[src/rtl/mant_norm_round_if.sv]
// Valid/ready bundle carrying the raw mantissa product into mant_norm_round
// and the normalized, rounded result out of it.
interface mant_norm_round_if #(
  parameter int DWIDTH = 11,
  parameter int EWIDTH = 8
);
  logic                  in_valid;
  logic                  in_ready;
  logic [2*DWIDTH-1:0]   in_prod;
  logic [EWIDTH-1:0]     in_exp;
  logic                  in_sign;
  logic                  out_valid;
  logic                  out_ready;
  logic [DWIDTH-1:0]     out_mant;
  logic [EWIDTH-1:0]     out_exp;
  logic                  out_sign;
  logic                  out_ovf;

  modport master (
    output in_valid, in_prod, in_exp, in_sign, out_ready,
    input  in_ready, out_valid, out_mant, out_exp, out_sign, out_ovf
  );

  modport slave (
    input  in_valid, in_prod, in_exp, in_sign, out_ready,
    output in_ready, out_valid, out_mant, out_exp, out_sign, out_ovf
  );
endinterface

[src/rtl/mant_norm_round.sv]
// Two-stage normalize/round pipeline behind the mantissa multiplier.
// Define MANT_RNE_EN for round-to-nearest-even; otherwise the mantissa is truncated.
module mant_norm_round #(
  parameter int DWIDTH = 11,
  parameter int EWIDTH = 8
) (
  input logic              clk,
  input logic              rst,
  mant_norm_round_if.slave bus
);
  localparam int M = 2*DWIDTH-1;
  localparam logic [EWIDTH:0]   EXP_MAX    = (EWIDTH+1)'((1 << (EWIDTH-1)) - 1);
  localparam logic [DWIDTH-1:0] MANT_CARRY = {1'b1, {(DWIDTH-1){1'b0}}};

  logic              s1_valid_r;
  logic              s2_valid_r;
  logic              s2_adv_s;
  logic              accept_s;
  logic [DWIDTH-1:0] norm_mant_s;
  logic              norm_inc_s;
  logic [DWIDTH-1:0] s1_mant_r;
  logic              s1_inc_r;
  logic [EWIDTH-1:0] s1_exp_r;
  logic              s1_sign_r;
  logic              round_up_s;
  logic [DWIDTH:0]   rnd_sum_s;
  logic [DWIDTH-1:0] rnd_mant_s;
  logic              inc2_s;
  logic [EWIDTH:0]   exp_sum_s;
  logic              ovf_s;
  logic [EWIDTH-1:0] exp_sat_s;
  logic [DWIDTH-1:0] s2_mant_r;
  logic [EWIDTH-1:0] s2_exp_r;
  logic              s2_sign_r;
  logic              s2_ovf_r;

  assign s2_adv_s     = !s2_valid_r || bus.out_ready;
  assign bus.in_ready = !rst && (!s1_valid_r || s2_adv_s);
  assign accept_s     = bus.in_valid && bus.in_ready;

  // Normalize: at most a one-bit right shift when the product reached [2,4).
  always_comb begin
    norm_mant_s = '0;
    norm_inc_s  = 1'b0;
    if (bus.in_prod[M]) begin
      norm_mant_s = bus.in_prod[M:DWIDTH];
      norm_inc_s  = 1'b1;
    end else begin
      norm_mant_s = bus.in_prod[M-1:DWIDTH-1];
      norm_inc_s  = 1'b0;
    end
  end

`ifdef MANT_RNE_EN
  logic norm_g_s;
  logic norm_s_s;
  logic s1_g_r;
  logic s1_s_r;

  // Guard and sticky bits below the kept mantissa.
  always_comb begin
    norm_g_s = 1'b0;
    norm_s_s = 1'b0;
    if (bus.in_prod[M]) begin
      norm_g_s = bus.in_prod[DWIDTH-1];
      norm_s_s = |bus.in_prod[DWIDTH-2:0];
    end else begin
      norm_g_s = bus.in_prod[DWIDTH-2];
      norm_s_s = |bus.in_prod[DWIDTH-3:0];
    end
  end

  // Stage-1 rounding bits travel with the stage-1 mantissa.
  always_ff @(posedge clk) begin
    if (rst) begin
      s1_g_r <= 1'b0;
      s1_s_r <= 1'b0;
    end else if (accept_s) begin
      s1_g_r <= norm_g_s;
      s1_s_r <= norm_s_s;
    end else begin
      s1_g_r <= s1_g_r;
      s1_s_r <= s1_s_r;
    end
  end

  assign round_up_s = s1_g_r && (s1_s_r || s1_mant_r[0]);
`else
  logic unused_lsb_s;
  assign unused_lsb_s = ^bus.in_prod[DWIDTH-2:0];
  assign round_up_s   = 1'b0;
`endif

  // Round, renormalize on carry-out and saturate the exponent.
  always_comb begin
    rnd_sum_s = {1'b0, s1_mant_r} + {{DWIDTH{1'b0}}, round_up_s};
    inc2_s    = rnd_sum_s[DWIDTH];
    if (inc2_s) begin
      rnd_mant_s = MANT_CARRY;
    end else begin
      rnd_mant_s = rnd_sum_s[DWIDTH-1:0];
    end
    exp_sum_s = {s1_exp_r[EWIDTH-1], s1_exp_r} + {{EWIDTH{1'b0}}, s1_inc_r}
              + {{EWIDTH{1'b0}}, inc2_s};
    if ($signed(exp_sum_s) > $signed(EXP_MAX)) begin
      ovf_s     = 1'b1;
      exp_sat_s = EXP_MAX[EWIDTH-1:0];
    end else begin
      ovf_s     = 1'b0;
      exp_sat_s = exp_sum_s[EWIDTH-1:0];
    end
  end

  // Stage-1 register: loads on accept, empties when its entry moves on.
  always_ff @(posedge clk) begin
    if (rst) begin
      s1_valid_r <= 1'b0;
      s1_mant_r  <= '0;
      s1_inc_r   <= 1'b0;
      s1_exp_r   <= '0;
      s1_sign_r  <= 1'b0;
    end else if (accept_s) begin
      s1_valid_r <= 1'b1;
      s1_mant_r  <= norm_mant_s;
      s1_inc_r   <= norm_inc_s;
      s1_exp_r   <= bus.in_exp;
      s1_sign_r  <= bus.in_sign;
    end else if (s2_adv_s) begin
      s1_valid_r <= 1'b0;
    end else begin
      s1_valid_r <= s1_valid_r;
    end
  end

  // Stage-2 register drives the outputs directly and holds while stalled.
  always_ff @(posedge clk) begin
    if (rst) begin
      s2_valid_r <= 1'b0;
      s2_mant_r  <= '0;
      s2_exp_r   <= '0;
      s2_sign_r  <= 1'b0;
      s2_ovf_r   <= 1'b0;
    end else if (s2_adv_s && s1_valid_r) begin
      s2_valid_r <= 1'b1;
      s2_mant_r  <= rnd_mant_s;
      s2_exp_r   <= exp_sat_s;
      s2_sign_r  <= s1_sign_r;
      s2_ovf_r   <= ovf_s;
    end else if (s2_adv_s) begin
      s2_valid_r <= 1'b0;
    end else begin
      s2_valid_r <= s2_valid_r;
    end
  end

  assign bus.out_valid = s2_valid_r;
  assign bus.out_mant  = s2_mant_r;
  assign bus.out_exp   = s2_exp_r;
  assign bus.out_sign  = s2_sign_r;
  assign bus.out_ovf   = s2_ovf_r;
endmodule

[src/flat_wrapper.sv]
// flat-port wrapper written by rule: the top's interface ports become plain ports
module mant_norm_round_flat 
#(
  parameter int DWIDTH = 11,
  parameter int EWIDTH = 8
)
  (clk, rst, bus_in_valid, bus_in_prod, bus_in_exp, bus_in_sign, bus_out_ready, bus_in_ready, bus_out_valid, bus_out_mant, bus_out_exp, bus_out_sign, bus_out_ovf);
  mant_norm_round_if #(.DWIDTH(DWIDTH), .EWIDTH(EWIDTH)) bus_i ();
  input logic clk;
  input logic rst;
  input wire logic [$bits(bus_i.in_valid)-1:0] bus_in_valid;
  input wire logic [$bits(bus_i.in_prod)-1:0] bus_in_prod;
  input wire logic [$bits(bus_i.in_exp)-1:0] bus_in_exp;
  input wire logic [$bits(bus_i.in_sign)-1:0] bus_in_sign;
  input wire logic [$bits(bus_i.out_ready)-1:0] bus_out_ready;
  output wire logic [$bits(bus_i.in_ready)-1:0] bus_in_ready;
  output wire logic [$bits(bus_i.out_valid)-1:0] bus_out_valid;
  output wire logic [$bits(bus_i.out_mant)-1:0] bus_out_mant;
  output wire logic [$bits(bus_i.out_exp)-1:0] bus_out_exp;
  output wire logic [$bits(bus_i.out_sign)-1:0] bus_out_sign;
  output wire logic [$bits(bus_i.out_ovf)-1:0] bus_out_ovf;
  assign bus_i.in_valid = bus_in_valid;
  assign bus_i.in_prod = bus_in_prod;
  assign bus_i.in_exp = bus_in_exp;
  assign bus_i.in_sign = bus_in_sign;
  assign bus_i.out_ready = bus_out_ready;
  assign bus_in_ready = bus_i.in_ready;
  assign bus_out_valid = bus_i.out_valid;
  assign bus_out_mant = bus_i.out_mant;
  assign bus_out_exp = bus_i.out_exp;
  assign bus_out_sign = bus_i.out_sign;
  assign bus_out_ovf = bus_i.out_ovf;
  mant_norm_round #(.DWIDTH(DWIDTH), .EWIDTH(EWIDTH)) u_core (.clk(clk), .rst(rst), .bus(bus_i));
endmodule
[config.mk]
export PLATFORM = ihp-sg13g2
export DESIGN_NAME = mant_norm_round_flat
export DESIGN_NICKNAME = d
export VERILOG_FILES = /design/src/rtl/mant_norm_round_if.sv /design/src/rtl/mant_norm_round.sv /design/src/flat_wrapper.sv
export SDC_FILE = /design/constraint.sdc
export NUM_CORES = 1
export LEC_CHECK = 0
export BUFFER_PORTS_ARGS = -buffer_cell sg13g2_buf_1
export CELL_PAD_IN_SITES_DETAIL_PLACEMENT = 1
export CELL_PAD_IN_SITES_GLOBAL_PLACEMENT = 1
export CORE_MARGIN = 24
export CORE_UTILIZATION = 45
export DETAILED_ROUTE_END_ITERATION = 6
export PLACE_DENSITY = 0.95
export REMOVE_ABC_BUFFERS = 1
export SKIP_LAST_GASP = 1
export SYNTH_ARGS = -nofsm -noshare
export SYNTH_HDL_FRONTEND = slang
export SYNTH_SLANG_ARGS = --single-unit
[constraint.sdc]
create_clock -name clk -period 2 [get_ports clk]
set_input_delay 0.1 -clock clk [delete_from_list [all_inputs] [get_ports clk]]
set_output_delay 0.1 -clock clk [all_outputs]
set_load 0.05 [all_outputs]
==> flow_metrics.env, run 1 <==
export IMPL_cts_clk_slew_worst_paths_ps=50
export IMPL_place_inst=321
export IMPL_drtPass1Iterations=4
export IMPL_clk_latency_ps=220
export IMPL_antenna_found_initial=0
export IMPL_wirelength_um=8070
export IMPL_metal4_length_um=174
export IMPL_hold_violations=0
export IMPL_nNetsFinal=367
export IMPL_syn_area_mm2=0.00384
export IMPL_reg2reg_from="u_core.bus.out_valid"
export IMPL_diodes=0
export IMPL_rsz0062_at_grt="false"
export IMPL_syn_to_final_growth_pct=19.5
export IMPL_instances_no_fill=334
export IMPL_ys_top_cells_by_area="dfrbpq_1 (56%), nand2_1 (8.1%), a21oi_1 (7.1%)"
export IMPL_numCtsBuffers=9
export IMPL_grt_pass1_vias=1964
export IMPL_drive_above_1_share=0.0419
export IMPL_hold_depth=3
export IMPL_finalSetupViolations=0
export IMPL_fin_crit_ps=1210
export IMPL_p_sw_mw=0.323
export IMPL_slew_headroom=0.831
export IMPL_cts_tree="built"
export IMPL_intPower_mw=1.47
export IMPL_wl_metal2_um=4840
export IMPL_ff2ff_path_depth=6
export IMPL_place_congestion=0.475
export IMPL_crit_type="reg -> reg"
export IMPL_root_buffer="buf_4"
export IMPL_fillCellCount=579
export IMPL_wl_metal3_um=3060
export IMPL_cts_resized_gates=0
export IMPL_cp_max_fo=7
export IMPL_sw_frac_of_total=0.181
export IMPL_die_height_um=140
export IMPL_arrival_ps=1300
export IMPL_r2r_setup_slack_ps=790
export IMPL_yosysTopAreaCell="dfrbpq_1"
export IMPL_die_w_um=140
export IMPL_period_share=0.605
export IMPL_vias=1819
export IMPL_initial_core_util=0.479
export IMPL_drc=0
export IMPL_power_share_clock=0.204
export IMPL_ys_seq_area_frac=0.562
export IMPL_min_from="bus_in_exp[0]"
export IMPL_max_clock_freq_ghz=0.826
export IMPL_gr_usage_all_layers=0.0607
export IMPL_synth_common_cells="dfrbpq_1 (44), nand2_1 (43), a21oi_1 (30), o21ai_1 (24)"
export IMPL_synth_cell_type_count=27
export IMPL_r2r_end="u_core.bus.out_mant[10]"
export IMPL_clock_path_buffers=2
export IMPL_combPwrFrac=0.088
export IMPL_design_core_area_mm2=0.00801
export IMPL_status="completed"
export IMPL_power_density_mw_per_mm2=390
export IMPL_drtAntennaViolNets=0
export IMPL_ys_flop_type="dfrbpq_1"
export IMPL_drtIter0Drc=136
export IMPL_worst_pin_slew_ps=424
export IMPL_tap_cells=0
export IMPL_holdBufCountCts=0
export IMPL_synth_top_area_frac=0.562
export IMPL_dieArea_mm2=0.0197
export IMPL_synth_area_per_cell_um2=16.7
export IMPL_p_seq_frac=0.709
export IMPL_startpoint_type="flop"
export IMPL_grt_max_degree=9
export IMPL_grt_ovfl_total=0
export IMPL_hpwl_um=6290
export IMPL_via_per_inst=5.45
export IMPL_power_leakage_nw=192
export IMPL_io_buffers=47
export IMPL_cts_htree_levels=3
export IMPL_grt_pass1_wl_um=13100
export IMPL_netlist_instances=229
export IMPL_hold_ws_ps=31.4
export IMPL_yosysMostFrequentCell="dfrbpq_1"
export IMPL_synth_warnings=1
export IMPL_finalMaxSlewViolations=0
export IMPL_clkSinkCount=44
export IMPL_min_path_type="in -> reg"
export IMPL_post_cts_repair_setup_buffers=0
export IMPL_cap_violations=0
export IMPL_io_pins=58
export IMPL_rows=23
export IMPL_whs_endpoint="u_core.s1_exp_r[0]"
export IMPL_worst_ep_required_time_ps=2090
export IMPL_fin_tns_setup_ps=0
export IMPL_vdd_drop_max_mv=2.91
export IMPL_ys_ff_latch=44
export IMPL_finalClockSkew_ps=5.37
export IMPL_drv_fanout=0
export IMPL_wl_per_cell_um=24.1
export IMPL_end_kind="flop"
[cell usage in the layout, fill, tap and decap left out, drive strengths merged, types with 2 or more instances in the layout]
cell	count
buf	74
dfrbpq	44
tiehi	44
nand2	43
a21oi	30
o21ai	24
nor3	16
nand3	13
nor2b	10
inv	10
nor2	7
a21o	4
and2	3
nand3b	2
nand2b	2
nand4	2
and3	2
[power groups by stage]
stage	clock [mW]	sequential [mW]	combinational, mW
2_1_floorplan	0	1.31	0.0692
3_3_place_gp	0	1.28	0.148
3_5_place_dp	0	1.28	0.154
4_1_cts	0.377	1.27	0.156
5_1_grt	0.418	1.27	0.176
6_report	0.365	1.27	0.157
[layer usage]
metal / share of wire / vias to the layer above / track usage
Metal3: 0.38 / 24 / 0.0804
Metal2: 0.60 / 822 / 0.172
Metal5: 0 / - / 0
Metal4: 0.022 / 0 / 0.00141
Metal1: - / 973 / -
[layout make-up]
type / instances / area (µm²) / share of cell area
sequential: 44 / 2160 / 0.470
multi-input combinational: 162 / 1450 / 0.316
timing repair buffer: 65 / 472 / 0.103
tie: 44 / 319 / 0.0697
clock buffer: 9 / 131 / 0.0285
inverter: 6 / 34.5 / 0.00752
clock inverter: 4 / 21.8 / 0.00475
[cell families after synthesis]
| group | after synthesis | share of synthesized area |
|---|---|---|
| buf+inv | 22 | 0.0582 |
| other cells | 1 | 0.00189 |
| xor+xnor | 2 | 0.00757 |
| flops | 44 | 0.562 |
| compound gates | 58 | 0.141 |
| simple gates | 102 | 0.229 |
[per-stage QoR]
step / total power [mW] / cell area (µm²) / setup slack, ps / util
2_1_floorplan: 1.37 / 3960 / 787 / -
3_3_place_gp: 1.43 / 4430 / 857 / 0.553
3_5_place_dp: 1.44 / 4430 / 815 / 0.553
4_1_cts: 1.80 / 4580 / 796 / 0.572
5_1_grt: 1.86 / 4580 / 663 / 0.572
6_report: 1.79 / 4580 / 789 / 0.572
[flip-flops by register name, indices dropped and copies added (netlist names), 8 cells and up]
register             cells
u_core.s1_exp_r          8
u_core.s1_mant_r        11
u_core.bus.out_exp       8
u_core.bus.out_mant     11
[how the worst max path moves through the flow]
stage | slack, ps | cells after the start | end | start
after floorplan | 790 | 4 | u_core.s1_mant_r[10] | u_core.bus.out_valid
after global placement | 860 | 7 | u_core.s1_mant_r[3] | rst
after detailed placement | 820 | 4 | u_core.bus.out_exp[2] | u_core.s1_inc_r
after CTS | 800 | 4 | u_core.bus.out_exp[2] | u_core.s1_inc_r
after global routing | 660 | 4 | u_core.bus.out_exp[2] | u_core.s1_inc_r
final | 790 | 6 | u_core.bus.out_mant[10] | u_core.bus.out_valid
[critical path, cell delays in order (launching register included)]
cell	delay, ps
dfrbpq_1	200
nand2b_1	80
and2_1	180
buf_1	210
buf_1	210
nand2_1	110
a21oi_1	90
(Power assumes the default switching activity.)
==> run 2, diff against run 1 <==
- CORE_UTILIZATION: 45 -> 38
- PLACE_DENSITY: 0.95 -> 0.88
- clock period: 2 -> 1.05 ns (I/O delays scaled with it)
==> run 2 against run 1 <==
Net effect: clock power grew 95%; highest routed layer unchanged; final area increased by 5.2%; total power increased by 93%; wire length down 1.5%; combinational power grew 110%; setup slack worse by 730 ps; core utilization decreased by 6.3 points.
==> flow_metrics.env, run 2 (synthesis results as in run 1) <==
export IMPL_crit_path_top_delay_cell="dfrbpq_1"
export IMPL_finalMaxSlewViolations=0
export IMPL_clkSinkCount=44
export IMPL_dieArea_mm2=0.0220
export IMPL_io_buffers=47
export IMPL_design_core_area_mm2=0.00948
export IMPL_hpwl_um=6290
export IMPL_antenna_found_initial=0
export IMPL_arrival_ps=1090
export IMPL_drc=0
export IMPL_worst_ep_required_time_ps=1150
export IMPL_cap_violations=0
export IMPL_worst_pin_slew_ps=239
export IMPL_final_cell_mix="buf_1 (67), tiehi (44), nand2_1 (43), dfrbpq_1 (42), a21oi_1 (30)"
export IMPL_gr_usage_all_layers=0.0519
export IMPL_initial_core_util=0.405
export IMPL_finalPower_mw=3.45
export IMPL_grt_max_degree=9
export IMPL_reg2reg_from="u_core.bus.out_valid"
export IMPL_wirelength_um=7940
export IMPL_cp_max_fo=8
export IMPL_grt_pass1_vias=1986
export IMPL_crit_type="reg -> reg"
export IMPL_worst_path_buf_inv=2
export IMPL_cp_cell_sequence="nand3b_1 -> nand3_1 -> buf_8 -> buf_2 -> nand3_1 -> o21ai_1"
export IMPL_multiInputGateArea_mm2=0.00145
export IMPL_layout_commonest_cell="buf_1"
export IMPL_min_path_type="in -> reg"
export IMPL_end_kind="flop"
export IMPL_max_stage_delay_ps=200
export IMPL_io_pins=58
export IMPL_finalSetupViolations=0
export IMPL_postPlaceCellArea_mm2=0.00451
export IMPL_place_inst=327
export IMPL_hold_ws_ps=23.2
export IMPL_grt_ovfl_total=0
export IMPL_startpoint_type="flop"
export IMPL_drtIter0Drc=112
export IMPL_diodes=0
export IMPL_drtPass1Iterations=4
export IMPL_tap_cells=0
export IMPL_period_share=0.945
export IMPL_drv_fanout=0
export IMPL_drive_above_1_share=0.0629
export IMPL_setup_ws_ps=57.7
export IMPL_vias=1806
export IMPL_utilization=0.509
export IMPL_post_place_ws_ps=33.8
export IMPL_root_buffer="buf_4"
export IMPL_hold_violations=0
export IMPL_instances_no_fill=350
export IMPL_drtAntennaViolNets=0
export IMPL_cts_tree="built"
export IMPL_place_congestion=0.488
export IMPL_via_per_inst=5.16
export IMPL_cts_clk_slew_worst_paths_ps=50
export IMPL_startpoint="u_core.bus.out_valid"
export IMPL_clock_path_buffers=2
export IMPL_fin_tns_setup_ps=0
export IMPL_fillCellCount=699
export IMPL_final_area_mm2=0.00482
export IMPL_slew_headroom=0.905
export IMPL_cp_common_cell="nand3_1"
export IMPL_min_from="bus_in_exp[5]"
export IMPL_cts_htree_levels=3
export IMPL_finalClockSkew_ps=5.13
export IMPL_grt_pass1_wl_um=12700
export IMPL_r2r_setup_slack_ps=60
export IMPL_rows=25
export IMPL_numCtsBuffers=9
export IMPL_nNetsFinal=383
export IMPL_status="completed"
export IMPL_seq_area_mm2=0.00216
export IMPL_power_density_mw_per_mm2=716
export IMPL_fin_crit_ps=992
export IMPL_syn_to_final_growth_pct=25.7
export IMPL_clk_latency_ps=230
export IMPL_vdd_drop_max_mv=4.49
export IMPL_wl_per_cell_um=22.7
export IMPL_die_height_um=148
export IMPL_die_w_um=148
export IMPL_max_clock_freq_ghz=1.01
export IMPL_power_leakage_nw=269
export IMPL_path_delay_family="simple AND/OR/NAND/NOR gates"
run 2: changes by cell type in the layout (fill, tap and decap cells not counted), sizes merged:
cell,before,now
dlygate4sd3,0,8
buf,74,82
run 2: worst paths after layout:
kind	end	depth (start not counted)
setup / recovery	u_core.s1_mant_r[6]	6
hold reg to reg	u_core.s1_mant_r[3]	2
setup reg to reg	u_core.s1_mant_r[6]	6
hold / removal	u_core.s1_exp_r[5]	2
run 2: metal layers:
| layer | wire, µm | GRT usage |
|---|---|---|
| Metal3 | 3290 | 0.0759 |
| Metal4 | 7 | 0 |
| Metal2 | 4650 | 0.139 |
| Metal5 | 0 | 0 |
run 2: layout make-up:
type	instances	share of cell area
clock inverters	4	0.00452
repair buffers	81	0.146
tie cells	44	0.0662
inverters	6	0.00715
multi-input cells	162	0.301
clock buffers	9	0.0271
flip-flops and latches	44	0.448
run 2: power by group:
group          internal [mW]  switching (mW)  total [mW]
clock network          0.327           0.384       0.711
logic                  0.117           0.208       0.325
registers               2.38          0.0391        2.42
total                   2.82           0.631        3.45
run 2: repair_timing:
item	CTS	global route
hold buffers	8	0
resized for setup	0	4
setup buffers	0	2
hold endpoints to repair	8	0
endpoints found under the setup margin	0	21
run 2: worst register-to-register path: stages (launching register included):
cell,delay (ps)
dfrbpq_1,200
nand3b_1,160
nand3_1,110
buf_8,100
buf_2,120
nand3_1,120
o21ai_1,60
==> run 3, diff against run 2 <==
--- a/config.mk
+++ b/config.mk
@@ -11,4 +11,5 @@
 export CORE_MARGIN = 24
 export CORE_UTILIZATION = 38
+export CTS_CLUSTER_SIZE = 7
 export DETAILED_ROUTE_END_ITERATION = 6
 export PLACE_DENSITY = 0.88
==> constraint.sdc (replaced) <==
create_clock -name clk -period 1.05 [get_ports clk]
set_input_delay 0.21 -clock clk [delete_from_list [all_inputs] [get_ports clk]]
set_output_delay 0.21 -clock clk [all_outputs]
set_load 0.05 [all_outputs]
==> run 3 against run 2 <==
Net effect: fmax down 2.9%; final area down 0.87%; total power down 0.33%; setup slack worse by 30 ps; first-iteration DRC count up 4.5%; core utilization down 0.44 points; count of clock-buffer cells in the layout unchanged.
==> flow_metrics.env, run 3 (synthesis results as in run 1) <==
export IMPL_gr_usage_all_layers=0.0536
export IMPL_cp_cell_sequence="nand3b_1 -> buf_2 -> and2_2 -> buf_8"
export IMPL_status="completed"
export IMPL_cts_tree="built"
export IMPL_finalSetupViolations=0
export IMPL_finalMaxSlewViolations=0
export IMPL_crit_type="reg -> out"
export IMPL_nNetsFinal=380
export IMPL_min_path_type="in -> reg"
export IMPL_die_height_um=148
export IMPL_startpoint_type="flop"
export IMPL_grt_pass1_vias=1974
export IMPL_tap_cells=0
export IMPL_via_per_inst=5.29
export IMPL_wirelength_um=8240
export IMPL_design_core_area_mm2=0.00948
export IMPL_grt_pass1_wl_um=13000
export IMPL_antenna_found_initial=0
export IMPL_io_pins=58
export IMPL_seq_area_mm2=0.00216
export IMPL_syn_to_final_growth_pct=24.6
export IMPL_dieArea_mm2=0.0220
export IMPL_drtIter0Drc=117
export IMPL_layout_commonest_cell="buf_1"
export IMPL_period_share=0.973
export IMPL_power_density_mw_per_mm2=720
export IMPL_io_buffers=47
export IMPL_drtAntennaViolNets=0
export IMPL_hpwl_um=6740
export IMPL_end_kind="output pin"
export IMPL_fin_crit_ps=1020
export IMPL_multiInputGateArea_mm2=0.00146
export IMPL_cap_violations=0
export IMPL_rsz0062_at_grt="true"
export IMPL_final_cell_mix="buf_1 (61), tiehi (44), nand2_1 (43), dfrbpq_1 (42), a21oi_1 (30)"
export IMPL_die_w_um=148
export IMPL_drc=0
export IMPL_root_buffer="buf_4"
export IMPL_worst_path_buf_inv=2
export IMPL_grt_ovfl_total=0
export IMPL_hold_violations=0
export IMPL_slew_headroom=0.903
export IMPL_fin_tns_setup_ps=0
export IMPL_clkSinkCount=44
export IMPL_place_inst=329
export IMPL_diodes=0
export IMPL_worst_ep_required_time_ps=840
export IMPL_fillCellCount=708
export IMPL_instances_no_fill=347
export IMPL_path_delay_family="flip-flops"
export IMPL_grt_max_degree=9
export IMPL_finalClockSkew_ps=4.49
export IMPL_power_leakage_nw=271
export IMPL_max_stage_delay_ps=210
export IMPL_holdBufCountCts=0
export IMPL_max_clock_freq_ghz=0.978
export IMPL_crit_path_top_delay_cell="dfrbpq_2"
export IMPL_clk_latency_ps=230
export IMPL_place_congestion=0.482
export IMPL_rows=25
export IMPL_cp_max_fo=4
export IMPL_drtPass1Iterations=4
export IMPL_wl_per_cell_um=23.7
export IMPL_finalPower_mw=3.44
export IMPL_vdd_drop_max_mv=8.70
export IMPL_vias=1834
export IMPL_drive_above_1_share=0.101
export IMPL_initial_core_util=0.405
export IMPL_drv_fanout=0
export IMPL_cts_htree_levels=3
export IMPL_worst_pin_slew_ps=244
export IMPL_arrival_ps=810
export IMPL_clock_path_buffers=2
export IMPL_cts_clk_slew_worst_paths_ps=40
export IMPL_numCtsBuffers=9
## run 3: final timing paths
check	start	to	slack, ps	depth (start not counted)
worst min register to register	u_core.s1_mant_r[7]	u_core.s1_mant_r[7]	300	2
worst max-delay path	u_core.s1_valid_r	bus_in_ready	30	4
worst max register to register	u_core.s1_valid_r	u_core.s1_exp_r[3]	80	6
worst min-delay path	bus_in_sign	u_core.s1_sign_r	130	3
## run 3: tightest hold or removal path: stages
cell     delay, ps
buf_1           50
nand2_1         30
o21ai_1         40
## run 3: layout make-up
| type | instances | share of cell area |
|---|---|---|
| clock buffers | 9 | 0.0273 |
| clock inverters | 4 | 0.00456 |
| inverters | 6 | 0.00721 |
| multi-input cells | 162 | 0.305 |
| flip-flops and latches | 44 | 0.452 |
| tie cells | 44 | 0.0668 |
| repair buffers | 78 | 0.137 |
## run 3: power by group
group,internal (mW),switching [mW]
logic,0.114,0.212
registers,2.38,0.0395
clock network,0.326,0.371
## run 3: metal layers
layer   vias up  wire length (µm)  GRT usage
Metal5        -                 0          0
Metal2      813              4840      0.146
Metal3       19              3310     0.0764
Metal4        0                89          0
Metal1     1002                 -          -
## run 3: through the flow
stage | worst slack, ps | hold slack, ps | instance area [µm²] | util
floorplan | -163 | 263 | 3960 | -
global placement | 80.8 | 277 | 4570 | 0.482
detailed placement | 33.7 | 281 | 4570 | 0.482
CTS | 4.42 | 128 | 4740 | 0.500
global route | -44.2 | 117 | 4780 | 0.504
finish | 27.9 | 135 | 4780 | 0.504
## run 3: what timing repair did
item,in CTS,in global routing
setup buffers,1,4
gates resized for setup,1,5
pin swaps,1,2
setup endpoints to repair,1,10
